**src/rtl/multiword_add_sequencer.sv**
```systemverilog
// multiword_add_sequencer
//   Multi-precision add/subtract built from one NUMBITS-wide ripple-carry
//   adder. The adder is reused over NWORDS word pairs, least-significant
//   word first. The carry between words is held in a register.
//
// Ports
//   clk, rst_n           : rising-edge clock, asynchronous active-low reset
//   start, sub           : begin an operation (IDLE only); sub=1 selects A-B
//   in_valid, in_ready   : operand word-pair handshake
//   a_word, b_word       : operand words, LSW first
//   out_valid, out_ready : result word handshake (registered output)
//   sum_word, out_last   : result word; out_last marks the MSW
//   carryout, overflow   : final carry and signed overflow, valid with out_last
//   busy, done           : busy in RUN/DRAIN; done pulses after the last word

module ripple_carry_adder #(
  parameter int NUMBITS = 16
) (
  input  logic [NUMBITS-1:0] a,
  input  logic [NUMBITS-1:0] b,
  input  logic               carryin,
  output logic [NUMBITS-1:0] sum,
  output logic               carryout
);
  logic [NUMBITS:0] c;

  always_comb begin
    sum  = '0;
    c    = '0;
    c[0] = carryin;
    for (int i = 0; i < NUMBITS; i++) begin
      sum[i]   = a[i] ^ b[i] ^ c[i];
      c[i+1]   = (a[i] & b[i]) | (c[i] & (a[i] ^ b[i]));
    end
    carryout = c[NUMBITS];
  end
endmodule

module multiword_add_sequencer #(
  parameter int NUMBITS = 16,
  parameter int NWORDS  = 4
) (
  input  logic               clk,
  input  logic               rst_n,
  input  logic               start,
  input  logic               sub,
  input  logic               in_valid,
  output logic               in_ready,
  input  logic [NUMBITS-1:0] a_word,
  input  logic [NUMBITS-1:0] b_word,
  output logic               out_valid,
  input  logic               out_ready,
  output logic [NUMBITS-1:0] sum_word,
  output logic               out_last,
  output logic               carryout,
  output logic               overflow,
  output logic               busy,
  output logic               done
);
  localparam int IDX_W = (NWORDS > 1) ? $clog2(NWORDS) : 1;
  localparam logic [IDX_W-1:0] LAST_IDX = IDX_W'(NWORDS - 1);

  typedef enum logic [1:0] {IDLE, RUN, DRAIN} state_t;

  state_t             state_q, state_d;
  logic [IDX_W-1:0]   idx_q, idx_d;
  logic               carry_q, carry_d;
  logic               op_q, op_d;
  logic               out_valid_q, out_valid_d;
  logic               out_last_q, out_last_d;
  logic [NUMBITS-1:0] sum_q, sum_d;
  logic               carryout_q, carryout_d;
  logic               overflow_q, overflow_d;
  logic               done_q, done_d;

  logic [NUMBITS-1:0] b_eff;
  logic [NUMBITS-1:0] add_sum;
  logic               add_cout;
  logic               in_hs;
  logic               out_hs;

  // Subtraction is A + ~B + 1; the +1 comes from carry_q being seeded with sub.
  assign b_eff = op_q ? ~b_word : b_word;

  ripple_carry_adder #(.NUMBITS(NUMBITS)) u_adder (
    .a        (a_word),
    .b        (b_eff),
    .carryin  (carry_q),
    .sum      (add_sum),
    .carryout (add_cout)
  );

  always_comb begin
    state_d     = state_q;
    idx_d       = idx_q;
    carry_d     = carry_q;
    op_d        = op_q;
    out_valid_d = out_valid_q;
    out_last_d  = out_last_q;
    sum_d       = sum_q;
    carryout_d  = carryout_q;
    overflow_d  = overflow_q;
    done_d      = 1'b0;

    // The output register can accept a new word when empty or draining now.
    in_ready = (state_q == RUN) && (!out_valid_q || out_ready);
    in_hs    = in_valid && in_ready;
    out_hs   = out_valid_q && out_ready;

    unique case (state_q)
      IDLE: begin
        if (start) begin
          state_d    = RUN;
          carry_d    = sub;
          op_d       = sub;
          idx_d      = '0;
          carryout_d = 1'b0;
          overflow_d = 1'b0;
        end
      end
      RUN: begin
        if (in_hs) begin
          sum_d       = add_sum;
          out_valid_d = 1'b1;
          carry_d     = add_cout;
          idx_d       = idx_q + 1'b1;
          if (idx_q == LAST_IDX) begin
            out_last_d = 1'b1;
            carryout_d = add_cout;
            // Signed overflow: result sign differs from both effective operands.
            overflow_d = (a_word[NUMBITS-1] ^ add_sum[NUMBITS-1]) &
                         (b_eff[NUMBITS-1] ^ add_sum[NUMBITS-1]);
            state_d    = DRAIN;
          end
        end else if (out_hs) begin
          out_valid_d = 1'b0;
        end
      end
      DRAIN: begin
        if (out_hs) begin
          out_valid_d = 1'b0;
          out_last_d  = 1'b0;
          done_d      = 1'b1;
          state_d     = IDLE;
        end
      end
      default: state_d = IDLE;
    endcase
  end

  always_ff @(posedge clk or negedge rst_n) begin
    if (!rst_n) begin
      state_q     <= IDLE;
      idx_q       <= '0;
      carry_q     <= 1'b0;
      op_q        <= 1'b0;
      out_valid_q <= 1'b0;
      out_last_q  <= 1'b0;
      sum_q       <= '0;
      carryout_q  <= 1'b0;
      overflow_q  <= 1'b0;
      done_q      <= 1'b0;
    end else begin
      state_q     <= state_d;
      idx_q       <= idx_d;
      carry_q     <= carry_d;
      op_q        <= op_d;
      out_valid_q <= out_valid_d;
      out_last_q  <= out_last_d;
      sum_q       <= sum_d;
      carryout_q  <= carryout_d;
      overflow_q  <= overflow_d;
      done_q      <= done_d;
    end
  end

  assign out_valid = out_valid_q;
  assign out_last  = out_last_q;
  assign sum_word  = sum_q;
  assign carryout  = carryout_q;
  assign overflow  = overflow_q;
  assign done      = done_q;
  assign busy      = (state_q != IDLE);
endmodule

```
**config.mk**
```make
export PLATFORM = asap7
export DESIGN_NAME = multiword_add_sequencer
export DESIGN_NICKNAME = d
export VERILOG_FILES = /design/src/rtl/multiword_add_sequencer.sv
export SDC_FILE = /design/constraint.sdc
export NUM_CORES = 1
export LEC_CHECK = 0
export ABC_AREA = 1
export BUFFER_PORTS_ARGS = -buffer_cell BUFx2_ASAP7_75t_R
export CAP_MARGIN = 20
export CORE_MARGIN = 0.5
export CORE_UTILIZATION = 50
export CORNER = WC
export DETAILED_ROUTE_END_ITERATION = 16
export PLACE_DENSITY = 0.78
export SYNTH_ARGS = -nofsm -noshare
export SYNTH_HDL_FRONTEND = slang
export SYNTH_HIERARCHICAL = 1
export SYNTH_MINIMUM_KEEP_SIZE = 0
export SYNTH_SLANG_ARGS = --single-unit
```
**constraint.sdc**
```tcl
# times in ps, capacitances in fF
create_clock -name clk -period 1690 [get_ports clk]
set_input_delay 84.5 -clock clk [delete_from_list [all_inputs] [get_ports clk]]
set_output_delay 84.5 -clock clk [all_outputs]
set_load 1 [all_outputs]
```
==> results.toml, run 1 <==
[run_status]
status = "finished clean"

[cts]
postCtsHoldBufs = 0
cts_root_buffer = "BUFx2"
clkSinkCount = 27
clkTransAtPathRegs_ps = 72
cts_max_path_buffers = 2
cts_tree = "built"
htreeDepth = 1
cts_buffers = 3
post-cts-setup-buffers = 0
worstSkewPairLatency_ps = 77
cts_resized = 0

[routing]
final_antenna_net_count = 0
wl_um = 413
wl_m3_um = 205
m2Wirelength_um = 146
num_vias = 1798
post_drt_wl_per_cell_um = 1.18
viasPerCell = 5.12
drt_iter0_drc = 12
drtPass1Iterations = 2
drc = 0
dr_wl_m4_um = 33

[timing]
grt_setup_unrepaired = "false"
tightest_slew_ps = 205
finClkSkew_ps = 8.29
relSlewSlack = 0.358
whs_ps = 29.0
setup_viol = 0
max_freq_mhz = 702
fin_tns_setup_ps = 0
period_share = 0.843
drv_slew = 0
final.min_clock_period_ps = 1424
hold_viol = 0

[final_layout]
n_antenna_cell = 0
drive_gt1_frac = 0.454
area_delta_synth_final_pct = 22.9
mostFrequentLayoutCells = "BUFx2 (64), INVx3 (33), INVx1 (29)"
layout.nets = 350
layout_commonest_cell = "BUFx2"

[die]
initial_core_util = 0.512
dieArea_um2 = 75.3
dieWidth_um = 8.68
io_pins = 61
rows = 28
die-height_um = 8.68
design.core.area_um2 = 57.6

[setup_path]
startpoint_type = "register"
critPathArrivalTime_ps = 1483
crit_type = "register to register"
crit_buf_inv = 16
crit_fanout = 16
cp_slowest_stage_delay_ps = 107
worst_path_dominant_cell_family = "adder cells"
end_kind = "register"
cp.required_ps = 1749
crit_slowest_cell = "DFFASRHQNx1"

[grt]
grt_max_degree = 29
grt_use_total = 0.0774
grt_pass1_wl_um = 764
grt-ovfl-total = 0
grt_pass1_vias = 1918

[place]
gp_congestion = 0.535
detailed_place_hpwl_um = 357
portBuffers = 60

[power]
share_comb_of_total_power = 0.705
pwr-share-seq = 0.235
power_w = 0.000131
power_leakage_nw = 313
ir_drop_mv = 0.915
power.internal_w = 0.0000685
pwr-share-clk = 0.060
power_switching_w = 0.0000622
switching_share = 0.475
p_per_area_nw_per_um2 = 3610

[logic_synthesis]
synth_compound_gate_area_share = 0.116
yosys.area_share.simple = 0.175
synth-main-ff-cell = "DFFASRHQNx1"
yosysSeqAreaShare = 0.347
syn_area_per_cell_um2 = 0.141
synth_top_area_frac = 0.347
synth_cell_types = 23
synth_comb_area_leader = "simple AND/OR/NAND/NOR gates"
ys_warn_count = 33
synth-xor-area-share = 0.0870
synth_area_um2 = 29.5
synth_top_area_cell = "DFFASRHQNx1"
synthesis.instances = 209
ys_ff_latch = 27
async_flop_share = 1.00
synth_area_leaders = "DFFASRHQNx1 (35%), FAx1 (11%), OAI21x1 (8.7%), INVx3 (8.2%), XNOR2x2 (8.2%)"
synth_fa_ha_area_frac = 0.111

[min_path]
min_path_type = "input port to asynchronous set/reset pin"

[flow_run]
max-cap-violations = 0
## final cells by class
cell class              count  area (µm²)
multi-input cells         110        14.4
flip-flops and latches     27        10.2
repair buffers             62        4.53
well taps                  56        1.63
tie cells                  27        1.18
inverters                  65        3.85
fillers                   327        21.3
clock buffers               4       0.423
## metal layers
metal | GRT usage | share of wire | vias to the layer above
M4 | 0.0211 | 0.080 | 38
M2 | 0.173 | 0.35 | 957
M5 | 0.0362 | 0.065 | 0
M3 | 0.151 | 0.50 | 98
M6 | 0 | 0 | 0
M1 | - | - | 705
M7 | 0 | 0 | -
## path summary, 6_finish.rpt
| check | from | end | slack (ps) | cells past startpoint |
|---|---|---|---|---|
| min in group clk | sub | carry_q | 31 | 3 |
| max in group asynchronous | rst_n | sum_word[13] | 1617 | 1 |
| worst min register to register | sum_word[14] | sum_word[14] | 79 | 1 |
| worst min-delay path | rst_n | sum_word[2] | 29 | 1 |
| worst max register to register | op_q | overflow | 266 | 36 |
| worst max-delay path | op_q | overflow | 266 | 36 |
## Yosys cell counts, drive strengths merged, types with 2 or more instances
cell       instances
XNOR2             15
NAND2             28
BUF                6
FA                16
INV               65
AND3               3
AOI21              5
NOR2              11
DFFASRHQN         27
AO21               3
OAI21             22
NAND3              2
AND2               3
## sequential cells by signal (all words and copies together) (netlist names)
register,flops
carry_q,1
carryout,1
done,1
idx_q,2
op_q,1
out_last,1
out_valid,1
overflow,1
state_q,2
sum_word,16
## cells by family (layout without fill, tap and decap cells)
kind of cell / Yosys count / count (layout)
simple gates: 48 / 48
flops: 27 / 27
xor+xnor: 16 / 16
fa+ha+maj: 16 / 16
other cells: 1 / 27
compound gates: 30 / 30
buf+inv: 71 / 131
## per-stage QoR
| stage | util | setup WS (ps) | cell area (µm²) | cells |
|---|---|---|---|---|
| 3_3_place_gp | 0.623 | 286 | 35.8 | 347 |
| 5_1_grt | 0.630 | 194 | 36.3 | 351 |
| 2_1_floorplan | - | 243 | 30.6 | 235 |
| 4_1_cts | 0.630 | 252 | 36.3 | 351 |
| 6_report | 0.630 | 266 | 36.3 | 351 |
| 3_5_place_dp | 0.623 | 256 | 35.8 | 347 |
## power by group through the flow
| stage | registers (W) | logic, W | clock network (W) |
|---|---|---|---|
| after detailed placement | 0.0000314 | 0.0000931 | 0 |
| after CTS | 0.0000309 | 0.0000933 | 0.00000802 |
| after global placement | 0.0000312 | 0.0000918 | 0 |
| after global routing | 0.0000314 | 0.0000977 | 0.00000845 |
| after floorplan | 0.0000306 | 0.0000827 | 0 |
| final | 0.0000308 | 0.0000924 | 0.00000786 |
Note: power is estimated with default switching activity, not from simulation.
==> run 2, diff against run 1 <==
clock period = 1410 ps   (was 1690 ps; I/O delays follow)
==> run 2 against run 1 <==
Against the previous run: non-clock buffer count did not move; cell count did not move; hold slack got worse by 17 ps; via count rose by 0.56%; critical path type unchanged; highest routed layer unchanged.
==> results.toml, run 2 (same netlist as run 1, synthesis figures left out) <==
[timing]
period_share = 0.977
tightest_slew_ps = 241
grt_setup_unrepaired = "true"
finClkSkew_ps = 4.34
setup_viol = 0
final.min_clock_period_ps = 1378
drv_slew = 0
relSlewSlack = 0.247
fin_tns_setup_ps = 0
hold_viol = 0
max_freq_mhz = 726

[final_layout]
drive_gt1_frac = 0.454
n_antenna_cell = 0
seqCellArea_um2 = 10.2
finalInstanceArea_um2 = 36.2
layout.nets = 350
multi_input_area_um2 = 14.4
fill_cells = 324
largest_reg_flops = 16
area_delta_synth_final_pct = 22.6
mostFrequentLayoutCells = "BUFx2 (64), INVx3 (33), INVx1 (29)"
layout_commonest_cell = "BUFx2"
instances_no_fill = 351

[die]
dieWidth_um = 8.68
die-height_um = 8.68
rows = 28
initial_core_util = 0.512
io_pins = 61
dieArea_um2 = 75.3
design.core.area_um2 = 57.6

[routing]
drc = 0
num_vias = 1808
final_antenna_net_count = 0
wl_um = 421
drtPass1Iterations = 2
post_drt_wl_per_cell_um = 1.20
drt_iter0_drc = 30
viasPerCell = 5.15

[grt]
grt_pass1_vias = 1814
grt_max_degree = 34
grt_pass1_wl_um = 735
grt_use_total = 0.0746
grt-ovfl-total = 0

[flow_run]
max-cap-violations = 0

[cts]
clkTransAtPathRegs_ps = 73
cts_max_path_buffers = 2
clkSinkCount = 27
cts_buffers = 3
htreeDepth = 1
cts_tree = "built"
post-cts-setup-buffers = 0
postCtsHoldBufs = 0
worstSkewPairLatency_ps = 73
cts_root_buffer = "BUFx2"

[setup_path]
crit_fanout = 3
crit_slowest_cell = "DFFASRHQNx1"
crit_type = "register to register"
startpoint_type = "register"
cp.required_ps = 1464
cp_slowest_stage_delay_ps = 107
end_kind = "register"
critPathArrivalTime_ps = 1432

[place]
gp_congestion = 0.519
detailed_place_hpwl_um = 357
portBuffers = 60
placed_cell_area_um2 = 35.9
placedCellCount = 347

[power]
power.internal_w = 0.0000807
share_comb_of_total_power = 0.714
ir_drop_mv = 1.07
pwr-share-seq = 0.238
power_w = 0.000155
power_leakage_nw = 311
pwr-share-clk = 0.048
power_switching_w = 0.0000743
p_per_area_nw_per_um2 = 4290
switching_share = 0.479

[min_path]
min_path_type = "input port to asynchronous set/reset pin"

[run_status]
status = "finished clean"
==> run 2: cell count changes in the layout (fill, tap and decap cells not counted) <==
| cell | previous run | this run |
|---|---|---|
| BUFx10 | 1 | 0 |
| BUFx5 | 0 | 1 |
==> run 2: timing repair <==
| item | 4_1_cts | 5_1_grt |
|---|---|---|
| gates resized for setup | 0 | 2 |
| endpoints found under the setup margin | 0 | 2 |
| hold endpoints to repair | 0 | 0 |
==> run 2: path summary, 6_finish.rpt <==
kind | slack [ps] | from | depth (start not counted) | to
setup / recovery | 32 | op_q | 37 | overflow
hold / removal | 12 | rst_n | 1 | sum_word[2]
setup reg to reg | 32 | op_q | 37 | overflow
hold reg to reg | 79 | sum_word[11] | 1 | sum_word[11]
max in group asynchronous | 1345 | rst_n | 1 | state_q[1]
min in group clk | 20 | sub | 2 | op_q
==> run 2: worst max-delay path, delay by kind of cell, from the launching register on <==
| family | cells | cell delay, ps |
|---|---|---|
| AO/OA/AOI/OAI | 2 | 38 |
| buffers and inverters | 16 | 330 |
| AND/OR/NAND/NOR | 2 | 38 |
| XOR/XNOR | 1 | 66 |
| flip-flops | 1 | 107 |
| adder cells (fa/ha/maj) | 16 | 777 |
==> run 2: layer usage <==
layer  wire (µm)  track usage  vias to the layer above
M7             0            0                        -
M6             0            0                        0
M5            18       0.0249                        0
M4            35       0.0222                       34
M3           218        0.152                      106
M2           148        0.165                      965
M1             -            -                      703
==> run 2: cell type report <==
type / instances / area share
Inverter: 65 / 0.106
Tie cell: 27 / 0.0326
Timing Repair Buffer: 62 / 0.127
Multi-Input combinational cell: 110 / 0.398
Sequential cell: 27 / 0.283
Clock buffer: 4 / 0.00806
Tap cell: 56 / 0.0451
==> run 2: power groups by stage <==
stage	combinational [W]	clock, W	sequential, W
after detailed placement	0.000111	0	0.0000377
after global placement	0.000110	0	0.0000375
after floorplan	0.0000998	0	0.0000367
after CTS	0.000112	0.00000766	0.0000371
after global routing	0.000117	0.00000794	0.0000376
final	0.000111	0.00000742	0.0000370
==> run 2: stage by stage <==
step	setup WS, ps	hold WS (ps)	util
5_1_grt	-44.2	16.3	0.628
3_5_place_dp	9.41	82.3	0.623
3_3_place_gp	22.8	81.5	0.623
6_report	31.8	12.4	0.628
4_1_cts	2.33	15.7	0.628
2_1_floorplan	0.431	42.3	-
